<file path="src/rtl/imm_gen_pipe.sv">
// -----------------------------------------------------------------------------
// imm_gen_pipe
//   Registered immediate generator for the decode stage. Each accepted 32-bit
//   instruction is decoded combinationally. The immediate, the format code, the
//   illegal-opcode flag and a sideband tag are written into a 2-entry FIFO.
//   The out_* ports always show the FIFO head. in_ready is registered and
//   stays high while the FIFO can still accept, so a stream flows at one
//   instruction per cycle.
//   XLEN must be 32 or 64.
//
// Ports
//   clk          clock
//   rst          synchronous active-high reset
//   flush        synchronous clear of all buffered entries (same-cycle push dropped)
//   in_valid     instruction presented
//   in_ready     block can accept (registered, count < 2)
//   in_instr     32-bit instruction word
//   in_tag       sideband tag (typically the PC)
//   out_valid    head entry valid
//   out_ready    consumer accepts the head entry
//   out_imm      decoded immediate, XLEN bits
//   out_fmt      0 NONE, 1 I, 2 S, 3 B, 4 U, 5 J, 6 SHAMT, 7 CSRZ
//   out_illegal  opcode not recognised
//   out_tag      tag of the head entry
// -----------------------------------------------------------------------------
module imm_gen_pipe #(
  parameter int XLEN  = 32,
  parameter int TAG_W = 32
) (
  input  logic             clk,
  input  logic             rst,
  input  logic             flush,
  input  logic             in_valid,
  output logic             in_ready,
  input  logic [31:0]      in_instr,
  input  logic [TAG_W-1:0] in_tag,
  output logic             out_valid,
  input  logic             out_ready,
  output logic [XLEN-1:0]  out_imm,
  output logic [2:0]       out_fmt,
  output logic             out_illegal,
  output logic [TAG_W-1:0] out_tag
);

  typedef enum logic [2:0] {
    FMT_NONE  = 3'd0,
    FMT_I     = 3'd1,
    FMT_S     = 3'd2,
    FMT_B     = 3'd3,
    FMT_U     = 3'd4,
    FMT_J     = 3'd5,
    FMT_SHAMT = 3'd6,
    FMT_CSRZ  = 3'd7
  } fmt_e;

  // ---------------------------------------------------------------------------
  // Combinational decode of the incoming instruction
  // ---------------------------------------------------------------------------
  logic [6:0]      opcode;
  logic [2:0]      funct3;
  logic            is_shift;
  logic [XLEN-1:0] imm_i;
  logic [XLEN-1:0] dec_imm;
  fmt_e            dec_fmt;
  logic            dec_illegal;

  assign opcode   = in_instr[6:0];
  assign funct3   = in_instr[14:12];
  assign is_shift = (funct3 == 3'b001) || (funct3 == 3'b101);
  // A size cast of a signed operand sign-extends it to XLEN.
  assign imm_i    = XLEN'($signed(in_instr[31:20]));

  // NOTE: every output of this block gets a default first, so no path leaves
  // a value unassigned and no latch is inferred.
  always_comb begin
    dec_imm     = '0;
    dec_fmt     = FMT_NONE;
    dec_illegal = 1'b0;
    case (opcode)
      7'b0000011, 7'b1100111: begin          // LOAD, JALR
        dec_fmt = FMT_I;
        dec_imm = imm_i;
      end
      7'b0010011: begin                      // OP-IMM
        if (is_shift) begin
          dec_fmt = FMT_SHAMT;
          // RV64 shifts use a 6-bit amount. Upper funct bits are never part of it.
          if (XLEN == 64) dec_imm = XLEN'(in_instr[25:20]);
          else            dec_imm = XLEN'(in_instr[24:20]);
        end else begin
          dec_fmt = FMT_I;
          dec_imm = imm_i;
        end
      end
      7'b0011011: begin                      // OP-IMM-32, RV64 only
        if (XLEN == 64) begin
          if (is_shift) begin
            dec_fmt = FMT_SHAMT;
            dec_imm = XLEN'(in_instr[24:20]);
          end else begin
            dec_fmt = FMT_I;
            dec_imm = imm_i;
          end
        end else begin
          dec_illegal = 1'b1;
        end
      end
      7'b0100011: begin                      // STORE
        dec_fmt = FMT_S;
        dec_imm = XLEN'($signed({in_instr[31:25], in_instr[11:7]}));
      end
      7'b1100011: begin                      // BRANCH
        dec_fmt = FMT_B;
        dec_imm = XLEN'($signed({in_instr[31], in_instr[7], in_instr[30:25],
                                 in_instr[11:8], 1'b0}));
      end
      7'b1101111: begin                      // JAL
        dec_fmt = FMT_J;
        dec_imm = XLEN'($signed({in_instr[31], in_instr[19:12], in_instr[20],
                                 in_instr[30:21], 1'b0}));
      end
      7'b0110111, 7'b0010111: begin          // LUI, AUIPC
        dec_fmt = FMT_U;
        dec_imm = XLEN'($signed({in_instr[31:12], 12'b0}));
      end
      7'b1110011: begin                      // SYSTEM
        case (funct3)
          3'b100: dec_illegal = 1'b1;
          3'b101, 3'b110, 3'b111: begin
            dec_fmt = FMT_CSRZ;
            dec_imm = XLEN'(in_instr[19:15]);
          end
          3'b001, 3'b010, 3'b011: begin
            dec_fmt = FMT_I;
            dec_imm = imm_i;
          end
          default: ;                         // ECALL/EBREAK/xRET: no immediate
        endcase
      end
      7'b0110011, 7'b0001111: ;              // OP, FENCE: legal, no immediate
      7'b0111011: dec_illegal = (XLEN != 64);  // OP-32
      default: dec_illegal = 1'b1;           // also covers instr[1:0] != 2'b11
    endcase
  end

  // ---------------------------------------------------------------------------
  // 2-entry output FIFO
  // ---------------------------------------------------------------------------
  logic [XLEN-1:0]  imm_q [2];
  logic [2:0]       fmt_q [2];
  logic             ill_q [2];
  logic [TAG_W-1:0] tag_q [2];
  logic             wr_ptr;
  logic             rd_ptr;
  logic [1:0]       count;
  logic [1:0]       count_nxt;
  logic             push;
  logic             pop;

  assign push      = in_valid && in_ready && !flush;
  assign pop       = out_valid && out_ready;
  assign count_nxt = count + {1'b0, push} - {1'b0, pop};

  // NOTE: state is updated with non-blocking assignments so that every
  // register samples values from before the clock edge.
  always_ff @(posedge clk) begin
    if (rst) begin
      count    <= '0;
      wr_ptr   <= 1'b0;
      rd_ptr   <= 1'b0;
      in_ready <= 1'b1;
      // NOTE: the storage is cleared as well because the head entry drives
      // out_* directly and those outputs must read as zero after reset.
      for (int i = 0; i < 2; i++) begin
        imm_q[i] <= '0;
        fmt_q[i] <= '0;
        ill_q[i] <= 1'b0;
        tag_q[i] <= '0;
      end
    end else if (flush) begin
      count    <= '0;
      wr_ptr   <= 1'b0;
      rd_ptr   <= 1'b0;
      in_ready <= 1'b1;
    end else begin
      if (push) begin
        imm_q[wr_ptr] <= dec_imm;
        fmt_q[wr_ptr] <= dec_fmt;
        ill_q[wr_ptr] <= dec_illegal;
        tag_q[wr_ptr] <= in_tag;
        wr_ptr        <= ~wr_ptr;
      end
      if (pop) rd_ptr <= ~rd_ptr;
      count    <= count_nxt;
      in_ready <= (count_nxt < 2'd2);
    end
  end

  assign out_valid   = (count != 2'd0);
  assign out_imm     = imm_q[rd_ptr];
  assign out_fmt     = fmt_q[rd_ptr];
  assign out_illegal = ill_q[rd_ptr];
  assign out_tag     = tag_q[rd_ptr];

endmodule

</file>
<file path="config.mk">
export PLATFORM = asap7
export DESIGN_NAME = imm_gen_pipe
export DESIGN_NICKNAME = d
export VERILOG_FILES = /design/src/rtl/imm_gen_pipe.sv
export SDC_FILE = /design/constraint.sdc
export NUM_CORES = 1
export LEC_CHECK = 0
export CAP_MARGIN = 30
export CORE_MARGIN = 1
export CORE_UTILIZATION = 50
export CORNER = BC
export DETAILED_ROUTE_END_ITERATION = 8
export DONT_BUFFER_PORTS = 1
export PLACE_DENSITY_LB_ADDON = 0.15
export SYNTH_ARGS = -nofsm -noshare
export SYNTH_HDL_FRONTEND = slang
export SYNTH_SLANG_ARGS = --single-unit
</file>
<file path="constraint.sdc">
# times in ps, capacitances in fF
create_clock -name clk -period 170 [get_ports clk]
set_input_delay 8.5 -clock clk [delete_from_list [all_inputs] [get_ports clk]]
set_output_delay 8.5 -clock clk [all_outputs]
set_load 0.5 [all_outputs]
</file>
# ---- After elaboration in Yosys (flattened, before gate mapping)
# Memory sizes are Yosys's and may differ from the RTL's. A register that Yosys moved wholly into a read port is not among the register bits.
# Index checks and enable logic that the tools add are counted.
dict set report word_totals {
  regBits 5
  ramBits 136
  inputBits 69
  out_inout_bits 70
  mem_count 4
}
dict set report classes {
  add_sub_neg 2
  magnitude_cmp 1
  eq_ne 18
  mux 34
  bitwise 2
  n_reduce_logical 16
}
# name depth word_bits read_ports rd_ports_with_merged_regs wr line_no
set memory_table {}
lappend memory_table {imm_q 2 32 1 1 2 149} ;# logic [XLEN-1:0] imm_q [2];
lappend memory_table {tag_q 2 32 1 1 2 152} ;# logic [TAG_W-1:0] tag_q [2];
lappend memory_table {fmt_q 2 3 1 1 2 150} ;# logic [2:0] fmt_q [2];
lappend memory_table {ill_q 2 1 1 1 2 151} ;# logic ill_q [2];
# cell n
set op_table {}
lappend op_table {{$pmux W32 S7} 1}
lappend op_table {{$mux W32} 3}
lappend op_table {{$pmux W32 S2} 1}
lappend op_table {{$reduce_or A32 Y1} 2}
lappend op_table {{$eq A7 B7 Y1 const B} 4}
lappend op_table {{$mux W1} 24}
lappend op_table {{$eq A7 B6 Y1 const B} 3}
lappend op_table {{$pmux W3 S7} 1}
lappend op_table {{$eq A7 B5 Y1 const B} 2}
lappend op_table {{$eq A3 B3 Y1 const B} 4}
lappend op_table {{$reduce_or A10 Y1} 1}
lappend op_table {{$reduce_or A3 Y1} 3}
lappend op_table {{$eq A7 B2 Y1 const B} 1}
lappend op_table {{$eq A7 B4 Y1 const B} 1}
lappend op_table {{$eq A3 B2 Y1 const B} 2}
lappend op_table {{$mux W3} 2}
lappend op_table {{$pmux W3 S2} 1}
lappend op_table {{$reduce_or A2 Y1} 3}
lappend op_table {{$eq A3 B1 Y1 const B} 1}
lappend op_table {{$logic_and A1 B1 Y1} 3}
lappend op_table {{$add A2 B1 Y2} 1}
lappend op_table {{$lt A2 B2 Y1 const B} 1}
lappend op_table {{$not A1 Y1} 2}
lappend op_table {{$pmux W1 S2} 1}
lappend op_table {{other kinds (5)} 5}

# ---- Depth between registers and ports, before layout
# Gate-level depths: netlist of run 1.
dict set report depth {
  word_depth 8
  ltp_mapped 8
}

# ---- Worst setup path after synthesis of run 1
# Ideal clock, no wire load.
dict set report synth_path {
  kind {register to register}
  startpoint {register in_ready}
  endpoint {memory tag_q[0][10]}
  setup_ps 15.4
  t_arrival_ps 162.8
  required_ps 154.6
  setup_slack_ps -8.2
  stages_incl_launch_ff 7
  path_buffers 2
  cell_sequence {DFFHQNx1 INVx2 AND3x1 AND3x1 BUFx2 BUFx2 AO32x1}
}
# element line_no
set synth_lines {}
lappend synth_lines {{from (decl)} 34} ;# output logic in_ready,
lappend synth_lines {{from (signal assigned)} 195} ;# in_ready <= (count_nxt < 2'd2);
lappend synth_lines {{to (decl)} 152}

==> metrics.txt, run 1 <==
antenna viol nets, final=0; commonest non-fill, non-tap cell in the layout=BUFx2; total number of clock tree sinks=142; WHS Path Cells=3; Yosys reg bits=142; peak supply drop=7650 µV; Area after DPL=107 µm²; Remaining Overflow, GRT=0; Sw Share=between 20% and 30%; final instance area=approximately 140 µm²; worst clock skew=6.67 ps; Cells after Synth=863; CTS tree=built; Die X=16.5 µm; placer congestion estimate=roughly 0.55; Fin. Hold Viols=1; Hold Crit Start=in_instr[31]; Worst R2R Path Depth=6; DR iter-0 viols=251; Buffers on Ports=0; CP required=162 ps; CP Cell Sequence=BUFx6f -> BUFx6f -> BUFx16f -> NAND2x1 -> OA21x2; CTS root buffer=BUFx4; crit path kind=reg -> out; worst r2r src=wr_ptr; Internal Power=2.18 mW; leak pwr=107 nW; DRC Markers=0; starting density of the core=50.8%; most frequent cells in the layout=BUFx2 (295), DFFHQNx1 (141), INVx1 (139); final WL=around 2.8 mm; Comb pwr share=12.4%; FILL cells=969; Total GRT Usage=roughly 11%; CP Launch Type=flop; Hold WC Path Type=in -> reg; CP Max Fanout=5; YS warnings=1; FFs w/ async S/R, synth=0%; Final setup viols=130; fin crit share=120%; number of I/O pins=139; synthesized area per cell=around 0.12 µm²; slew of the pin with the lowest slew margin=79.1 ps; chip height=16.5 µm; first-pass GRT wire length=3.98 mm; nets=1238; pwr/cell area=21200 nW/µm²; Worst Hold Slack=-0.705 ps; H-tree Lvls=4; Seq pwr share=43.6%; first-pass detailed-route iteration total=4; outcome=finished with violations; WL per Instance=between 2 and 2.5 µm; Crit path arrival time=196 ps; reg2reg end=imm_q[1][14]; fraction of layout cells with a size suffix above 1=between 50% and 60%; Area growth syn-to-layout=34.7%; maximum clock path buffer count=2; hold endpoint=imm_q[1][31]; R2R Setup Slk=-16 ps; Pwr Total=~3 mW; Core Area=roughly 210 µm²; pin count of the biggest net entering global routing=65; Final Critical Period=between 200 and 250 ps; Crit-path slowest cell=DFFHQNx3; syn nets=slightly above 900; Psw=0.820 mW; Top cell by count, worst path=BUFx6f; WP buf/inv=3; Synth Cell Area=105 µm²; Max-Cap Viols=0; worst skew pair latency=63 ps; cell taking the most area after synthesis=DFFHQNx1; post-synth top area share=39.5%; Reg clk slew, reported paths=~15 ps; commonest register cell after synthesis=DFFHQNx1; row count=53; Setup TNS=-2387 ps; RSZ-0062 raised after global routing=yes; Ant. Diodes=0; failing checks=hold timing, setup timing; CP max stage delay=roughly 51 ps; Vias=between 9000 and 10000; detailed placer's ending HPWL=1.59 mm; Clock power frac=around 44%; Slew HR=between 70% and 80%; CP endpoint kind=primary output; Setup WS post-layout=-34.4 ps; top post-synthesis cells by area=DFFHQNx1 (39%), OA21x2 (13%), AO32x1 (9.0%), NAND2x1 (6.1%), INVx1 (5.9%); count of pins over their slew limit=0; vias per cell=7.17; CTS buffer count=17; vias in the first global route=8064; Netlist cell types=38; maximum clock rate=between 4000 and 5000 MHz; DIE AREA=272 µm²; Seq/Total Area, Yosys=a little under 40%; cell family contributing the most delay on the critical path=buffers and inverters
-- per-layer routing --
metal	vias to the layer above	wire, µm	track usage [%]
M1	3595	-	-
M4	90	326	3.74
M5	0	75	2.79
M7	-	0	0
M6	0	0	0
M2	4888	948	24.6
M3	667	1410	24.0
-- synth_stat cells, types with 2 or more instances --
library cell  count
NAND2x1          73
AO221x1           2
BUFx2            60
AO21x1           63
AO32x1           81
AND3x2            2
INVx1           141
OA31x2            8
AND2x2           19
DFFHQNx1        142
BUFx6f            2
OA22x2            8
OAI21x1           4
OR4x1             3
OA21x2          130
OR2x2            28
AND4x2            5
AOI21x1           3
OR3x1            32
AND3x1           15
NOR2x1           15
BUFx3             5
OA211x2           2
OAI22x1           3
AND5x1            4
-- worst min-delay path, stage by stage --
cell,delay (ps)
BUFx2,29
AO32x1,25
OR2x2,15
-- cell type report --
type                            instances  area, µm²  area share [%]
Clock inverter                         14       2.70            1.91
Multi-Input combinational cell        515       53.9            38.1
Tap cell                              106       3.09            2.19
Clock buffer                           18       3.60            2.55
Sequential cell                       142       41.4            29.3
Timing Repair Buffer                  351       30.3            21.5
Inverter                              142       6.25            4.43
-- logic make-up (layout without fill, tap and decap cells) --
family          count (synthesis)  after routing  synth area share, %
flops                         142            142                 39.5
buf+inv                       211            525                 11.2
simple gates                  201            204                 17.3
xor+xnor                        1              1                0.153
compound gates                308            310                 31.9
-- power by group through the flow --
stage	logic [mW]	registers (mW)	clock network, mW
after detailed placement	0.182	1.35	0
after CTS	0.308	1.31	1.32
after global placement	0.180	1.35	0
final	0.372	1.31	1.32
after floorplan	0.173	1.35	0
after global routing	0.386	1.31	1.37
-- worst max path at each step --
stage | cells after the start | start | end | slack [ps]
floorplan | 5 | in_ready | tag_q[1][10] | -3
global placement | 6 | in_ready | imm_q[0][4] | -13
detailed placement | 6 | in_ready | imm_q[0][2] | -16
CTS | 5 | flop | out_tag[21] | -32
global route | 4 | flop | out_imm[29] | -43
finish | 5 | flop | out_tag[19] | -34
-- metrics by stage --
stage | hold WS [ps] | instances | setup slack [ps] | utilization, %
2_1_floorplan | 11.1 | 863 | -2.81 | -
3_3_place_gp | 11.3 | 932 | -12.8 | 51.9
3_5_place_dp | 11.5 | 932 | -16.3 | 51.9
4_1_cts | -26.0 | 1180 | -31.9 | 63.8
5_1_grt | -0.0507 | 1288 | -42.6 | 68.5
6_report | -0.705 | 1288 | -34.4 | 68.5
-- registers in the layout, summed over array words and instances (netlist names), named ones only --
| name | count |
|---|---|
| fmt_q | 6 |
| ill_q | 2 |
| imm_q | 64 |
| wr_ptr | 1 |
| rd_ptr | 1 |
| count | 2 |
| tag_q | 64 |
| in_ready | 1 |
-- timing repair --
action	CTS	global route
hold buffers	198	97
hold endpoints to repair	142	97
cloned	8	7
setup buffers	12	6
gates resized for setup	32	33
endpoints found under the setup margin	97	183
pin swaps	45	29
No activity file was read; power rests on OpenSTA's default activity.
==> inputs of run 2 (changes only) <==
--- a/config.mk
+++ b/config.mk
@@ -12,6 +12,7 @@
 export DETAILED_ROUTE_END_ITERATION = 8
 export DONT_BUFFER_PORTS = 1
 export PLACE_DENSITY_LB_ADDON = 0.15
+export SKIP_CTS_REPAIR_TIMING = 1
 export SYNTH_ARGS = -nofsm -noshare
 export SYNTH_HDL_FRONTEND = slang
 export SYNTH_SLANG_ARGS = --single-unit
==> run 2 against run 1 <==
Net effect: the flow still finishes with violations (hold timing, setup timing); first-iteration DRC count shrank 27%; register-to-register slack better by 3 ps; fmax is essentially flat; count of clock-buffer cells in the layout is the same; final cell count fell by 6.8%; highest routed layer unchanged.
==> metrics.txt, run 2 (synthesized netlist as in run 1, its figures left out) <==
Max-Cap Viols=0 (unchanged); commonest non-fill, non-tap cell in the layout=BUFx2; pin count of the biggest net entering global routing=71 (+9.2%); worst clock skew=4.65 ps (-2.02 ps); CTS buffer count=17 (unchanged); failing checks=hold timing, setup timing; Hold WC Path Type=in -> reg; total number of clock tree sinks=142 (unchanged); Remaining Overflow, GRT=0 (unchanged); count of pins over their slew limit=0 (unchanged); biggest regs=imm_q x64, tag_q x64, fmt_q x6; final instance area=135 µm² (-4.2%); most frequent cells in the layout=BUFx2 (203), DFFHQNx1 (140), INVx1 (139); DR iter-0 viols=182 (-27%); detailed placer's ending HPWL=1.59 mm (unchanged); CP Launch Type=flop; CTS tree=built; peak supply drop=7550 µV (-1.2%); WL per Instance=2.24 µm (+4.2%); Vias=8785 (-4.9%); CP required=162 ps (about the same); nets=1150 (-7.1%); CP Max Fanout=8 (+3); WP buf/inv=2 (-1); M4 wire len=308 µm (-5.5%); top sig layer=M5; Final Critical Period=205 ps (+0.0646 ps); H-tree Lvls=4 (unchanged); worst skew pair latency=62 ps (about the same); vias per cell=7.32 (+2.0%); vias in the first global route=6742 (-16%); cell family contributing the most delay on the critical path=flip-flops; first-pass GRT wire length=3.46 mm (-13%); Area growth syn-to-layout=29.1%; Crit path arrival time=196 ps (about the same); chip height=16.5 µm (unchanged); placer congestion estimate=0.547 (unchanged); Die X=16.5 µm (unchanged); first-pass detailed-route iteration total=4 (unchanged); Crit-path slowest cell=DFFHQNx3; antenna viol nets, final=0 (unchanged); CTS root buffer=BUFx4; maximum clock path buffer count=2 (unchanged); leak pwr=103 nW (-3.4%); Slew HR=73.8% (-1.5 points); outcome=finished with violations; Final setup viols=128 (-1.5%); DRC Markers=0 (unchanged); Total GRT Usage=10.0% (-1.3 points); M2 WL=950 µm (+0.21%); CP Cell Sequence=BUFx6f -> BUFx12f -> NAND2x1 -> OA21x2; number of I/O pins=139 (unchanged); fin crit share=120% (about the same); RSZ-0062 raised after global routing=yes; Worst Hold Slack=-25.3 ps (-24.6 ps); Buffers on Ports=0 (unchanged); routed wl M3=1.35 mm (-4.6%); fraction of layout cells with a size suffix above 1=48.4% (-3.2 points); Area after DPL=107 µm² (unchanged); DIE AREA=272 µm² (unchanged); Setup WS post-layout=-34.5 ps (-0.0646 ps); Ant. Diodes=0 (unchanged); CP max stage delay=58 ps (+6 ps); Fin. Hold Viols=88 (+87); slew of the pin with the lowest slew margin=83.9 ps (+4.82 ps); maximum clock rate=4890 MHz (about the same); crit path kind=reg -> out; row count=53 (unchanged); Pwr Total=2.96 mW (-1.2%); CP endpoint kind=primary output; starting density of the core=50.8% (unchanged); Reg clk slew, reported paths=14 ps (about the same); final WL=2.68 mm (-2.9%); Core Area=206 µm² (unchanged); pwr/cell area=21900 nW/µm² (+3.1%)
## run 2: changes by cell type in the layout (fill, tap and decap cells not counted), sizes merged
cell,before,now
BUF,369,280
AND2,22,23
## run 2: worst paths after layout
path / startpoint / end / slack [ps] / cells after the start
max: flop / out_imm[10] / -35 / 4
min: in_instr[15] / imm_q[1][15] / -25 / 3
max reg2reg: wr_ptr / imm_q[1][18] / -13 / 6
min reg2reg: ill_q[0] / ill_q[0] / 37 / 1
## run 2: layout make-up
cell class,instances,area [µm²]
Multi-Input combinational cell,516,54.4
Fill cell,983,70.9
Clock inverter,14,2.70
Tap cell,106,3.09
Timing Repair Buffer,262,23.9
Sequential cell,142,41.5
Clock buffer,18,3.60
Inverter,142,6.25
## run 2: per-layer routing
metal	GRT usage, %	vias to the layer above
M4	4.55	89
M5	3.34	0
M1	-	3420
M6	0	0
M2	22.1	4703
M3	19.3	573
M7	0	-
## run 2: worst register-to-register path, stage delays in order (launching register included)
cell and delay (ps):
DFFHQNx2 46, BUFx6f 17, OR5x2 40, BUFx6f 19
AND3x1 19, OR3x1 22, OA21x2 17
## run 2: where the power goes
part	switching, mW	internal, mW	leakage [nW]
combinational	0.153	0.183	74.6
sequential	0.0163	1.29	23.5
clock	0.641	0.675	4.88
## run 2: per-stage QoR
stage               utilization (%)  std cells  setup TNS (ps)  worst slack [ps]
floorplan                         -        863           -56.7             -2.81
CTS                            55.0        964           -2414             -43.6
detailed placement             51.9        932            -406             -16.3
global route                   65.6       1200           -3056             -43.9
global placement               51.9        932            -271             -12.8
finish                         65.6       1200           -2272             -34.5
==> inputs of run 3 (changes only) <==
--- a/config.mk
+++ b/config.mk
@@ -5,6 +5,7 @@
 export SDC_FILE = /design/constraint.sdc
 export NUM_CORES = 1
 export LEC_CHECK = 0
+export ABC_AREA = 1
 export CAP_MARGIN = 30
 export CORE_MARGIN = 1
 export CORE_UTILIZATION = 50
==> run 3 against run 2 <==
Net effect: largest cell class unchanged; fmax is 5.4% higher; synthesized cell count is 0.23% lower; critical path type unchanged; combinational power is 2% higher; via count is 6.9% lower; count of clock-buffer cells in the layout is 7 higher; clock power is 9% higher; register-to-register slack better by 9 ps; wire length is 6.4% lower; the run still ends with hold timing, setup timing unresolved; non-clock buffer count is 16 higher; critical endpoint is now out_tag[5].
==> metrics.txt, run 3 <==
Core Area=209 µm² (+1.1%); Final Critical Period=194 ps (-10.5 ps); RSZ-0062 raised after global routing=yes; Stages on worst setup path=4 (unchanged); most frequent cells in the layout=BUFx2 (206), DFFHQNx1 (141), INVx1 (120); maximum clock rate=5150 MHz (+5.4%); WL per Instance=2.05 µm (-8.3%); top-count cell post-synth=DFFHQNx1; simple-gate share of the synthesized area=25.5% (+8.2 points); M4 wire len=252 µm (-18%); placer congestion estimate=0.549 (+0.22%); CP Cell Sequence=BUFx6f -> BUFx24 -> NOR2x1 -> AO21x1; Seq. cell area=41.4 µm² (about the same); DR iter-0 viols=115 (-37%); cell taking the most area after synthesis=DFFHQNx1; leak pwr=104 nW (+1.1%); CTS root buffer=BUFx4; DIE AREA=277 µm² (+2.0%); nets=1175 (+2.2%); top post-synthesis cells by area=DFFHQNx1 (39%), OAI21x1 (10%), NAND2x1 (9.9%), AO22x1 (7.9%), NOR2x1 (7.4%); worst skew pair latency=61 ps (about the same); synthesized area per cell=0.125 µm² (+2.5%); CTS tree=built; adder-cell share of the synthesized area=0% (unchanged); Vias=8181 (-6.9%); xor-xnor portion of the synthesized cell area=0.448% (+0.30 points); commonest register cell after synthesis=DFFHQNx1; Fin. Hold Viols=82 (-6.8%); Compound-Gate Fraction of Synth Area=26.1% (-5.8 points); starting density of the core=51.4% (+0.59 points); failing checks=hold timing, setup timing; outcome=finished with violations; Hold WC Path Type=in -> reg; fraction of layout cells with a size suffix above 1=39.8% (-8.7 points); M2 WL=940 µm (-1.1%); chip height=16.6 µm (+1.0%); Crit path arrival time=186 ps (-10 ps); reg2reg end=imm_q[1][17]; Worst Hold Slack=-30.6 ps (-5.32 ps); Max-Cap Viols=0 (unchanged); Hold Crit Start=in_instr[13]; detailed placer's ending HPWL=1.61 mm (+0.93%); total number of clock tree sinks=142 (unchanged); CP endpoint kind=primary output; YS warnings=1 (unchanged); Yosys reg bits=142 (unchanged); R2R Setup Slk=-5 ps (+9 ps); final WL=2.51 mm (-6.4%); Synth Cell Area=107 µm² (+2.3%); Cells after Synth=861 (-0.23%); largest family of logic cells by synthesized area=compound AO/OA/AOI/OAI gates; Netlist cell types=26 (-32%); CP required=162 ps (about the same); Die X=16.6 µm (+1.0%); vias in the first global route=6553 (-2.8%); Final setup viols=110 (-14%); antenna viol nets, final=0 (unchanged); maximum clock path buffer count=2 (unchanged); Buffers on Ports=0 (unchanged); CP Launch Type=flop; FILL cells=987 (+0.41%); syn nets=930 (-0.21%); WP buf/inv=2 (unchanged); FFs w/ async S/R, synth=0% (unchanged); worst clock skew=3.27 ps (-1.38 ps); CP max stage delay=55 ps (-3 ps); dpl ws=-8.69 ps (+7.56 ps); number of I/O pins=139 (unchanged); Reg clk slew, reported paths=12 ps (-2 ps); Ant. Diodes=0 (unchanged); WHS Path Cells=4 (+1); Remaining Overflow, GRT=0 (unchanged); pwr/cell area=21600 nW/µm² (-1.0%); CP Max Fanout=8 (unchanged); post-synth top area share=38.6% (-0.89 points); Crit-path slowest cell=DFFHQNx3; fin crit share=114% (-6.2 points); Area after DPL=111 µm² (+4.0%); crit path kind=reg -> out; final instance area=143 µm² (+5.5%); hold endpoint=imm_q[0][13]; Setup TNS=-1388 ps (+884 ps); peak supply drop=8160 µV (+8.1%); Area growth syn-to-layout=33.1%; Seq/Total Area, Yosys=38.6% (-0.89 points); Total GRT Usage=9.19% (-0.84 points); biggest regs=imm_q x64, tag_q x64, fmt_q x6; H-tree Lvls=4 (unchanged); DRC Markers=0 (unchanged); Pwr Total=3.09 mW (+4.4%); first-pass GRT wire length=3.28 mm (-5.2%); synth cell count leaders=DFFHQNx1 (142), INVx1 (122), NAND2x1 (121); Slew HR=78.3% (+4.5 points); first-pass detailed-route iteration total=4 (unchanged); multi-input gate area in the final layout=58.9 µm² (+8.2%); row count=53 (unchanged); cell family contributing the most delay on the critical path=flip-flops; count of pins over their slew limit=0 (unchanged); routed wl M3=1.24 mm (-8.2%); CTS buffer count=17 (unchanged); Post-Route Utilization=68.5% (+2.8 points); Worst R2R Path Depth=8 (+2); worst r2r src=in_ready; slew of the pin with the lowest slew margin=69.6 ps (-14.3 ps); pin count of the biggest net entering global routing=65 (-8.5%); vias per cell=6.68 (-8.8%); Setup WS post-layout=-24.0 ps (+10.5 ps); commonest non-fill, non-tap cell in the layout=BUFx2
==> run 3: cell type report <==
class | instances | share of cell area (%)
clock inverter | 7 | 0.490
multi-input combinational | 540 | 41.2
clock buffer | 25 | 3.68
timing repair buffer | 278 | 19.3
sequential | 142 | 29.0
tap | 106 | 2.16
inverter | 127 | 4.10
==> run 3: worst max-delay path by stage <==
stage	end	slack [ps]	start
after floorplan	imm_q[1][9]	-4	in_ready
after global placement	imm_q[1][15]	-8	in_ready
after detailed placement	imm_q[1][18]	-9	in_ready
after CTS	out_tag[27]	-25	flop
after global routing	out_tag[5]	-31	flop
final	out_tag[5]	-24	flop
==> run 3: cells by family after synthesis <==
family,count (synthesis)
AO/OA/AOI/OAI,248
XOR/XNOR,3
flip-flops,142
buffers and inverters,179
AND/OR/NAND/NOR,289
==> run 3: report_power, final <==
| group | internal (mW) | switching (mW) |
|---|---|---|
| Sequential | 1.29 | 0.00910 |
| Combinational | 0.171 | 0.173 |
| Clock | 0.890 | 0.554 |
| Total | 2.35 | 0.736 |
==> run 3: worst reg2reg max path, stage delays in order, from the launching register on <==
cell,delay (ps)
DFFHQNx1,39
INVx2,8
AND3x4,21
AND3x4,23
NOR2x2,13
INVx4,12
BUFx6f,19
OR2x2,22
NAND2x2,9
==> run 3: metrics by stage <==
| step | hold slack [ps] | cells |
|---|---|---|
| 2_1_floorplan | 10.4 | 861 |
| 3_3_place_gp | 11.4 | 958 |
| 3_5_place_dp | 11.4 | 958 |
| 4_1_cts | -55.3 | 990 |
| 5_1_grt | -32.8 | 1225 |
| 6_report | -30.6 | 1225 |
==> run 3: metal layers <==
metal	vias to the layer above	track usage (%)	part of all wire [%]
M5	0	3.47	3.1
M3	466	16.7	49
M4	90	4.36	10
M6	0	0	0
M2	4385	20.8	37
M7	-	0	0
M1	3240	-	-
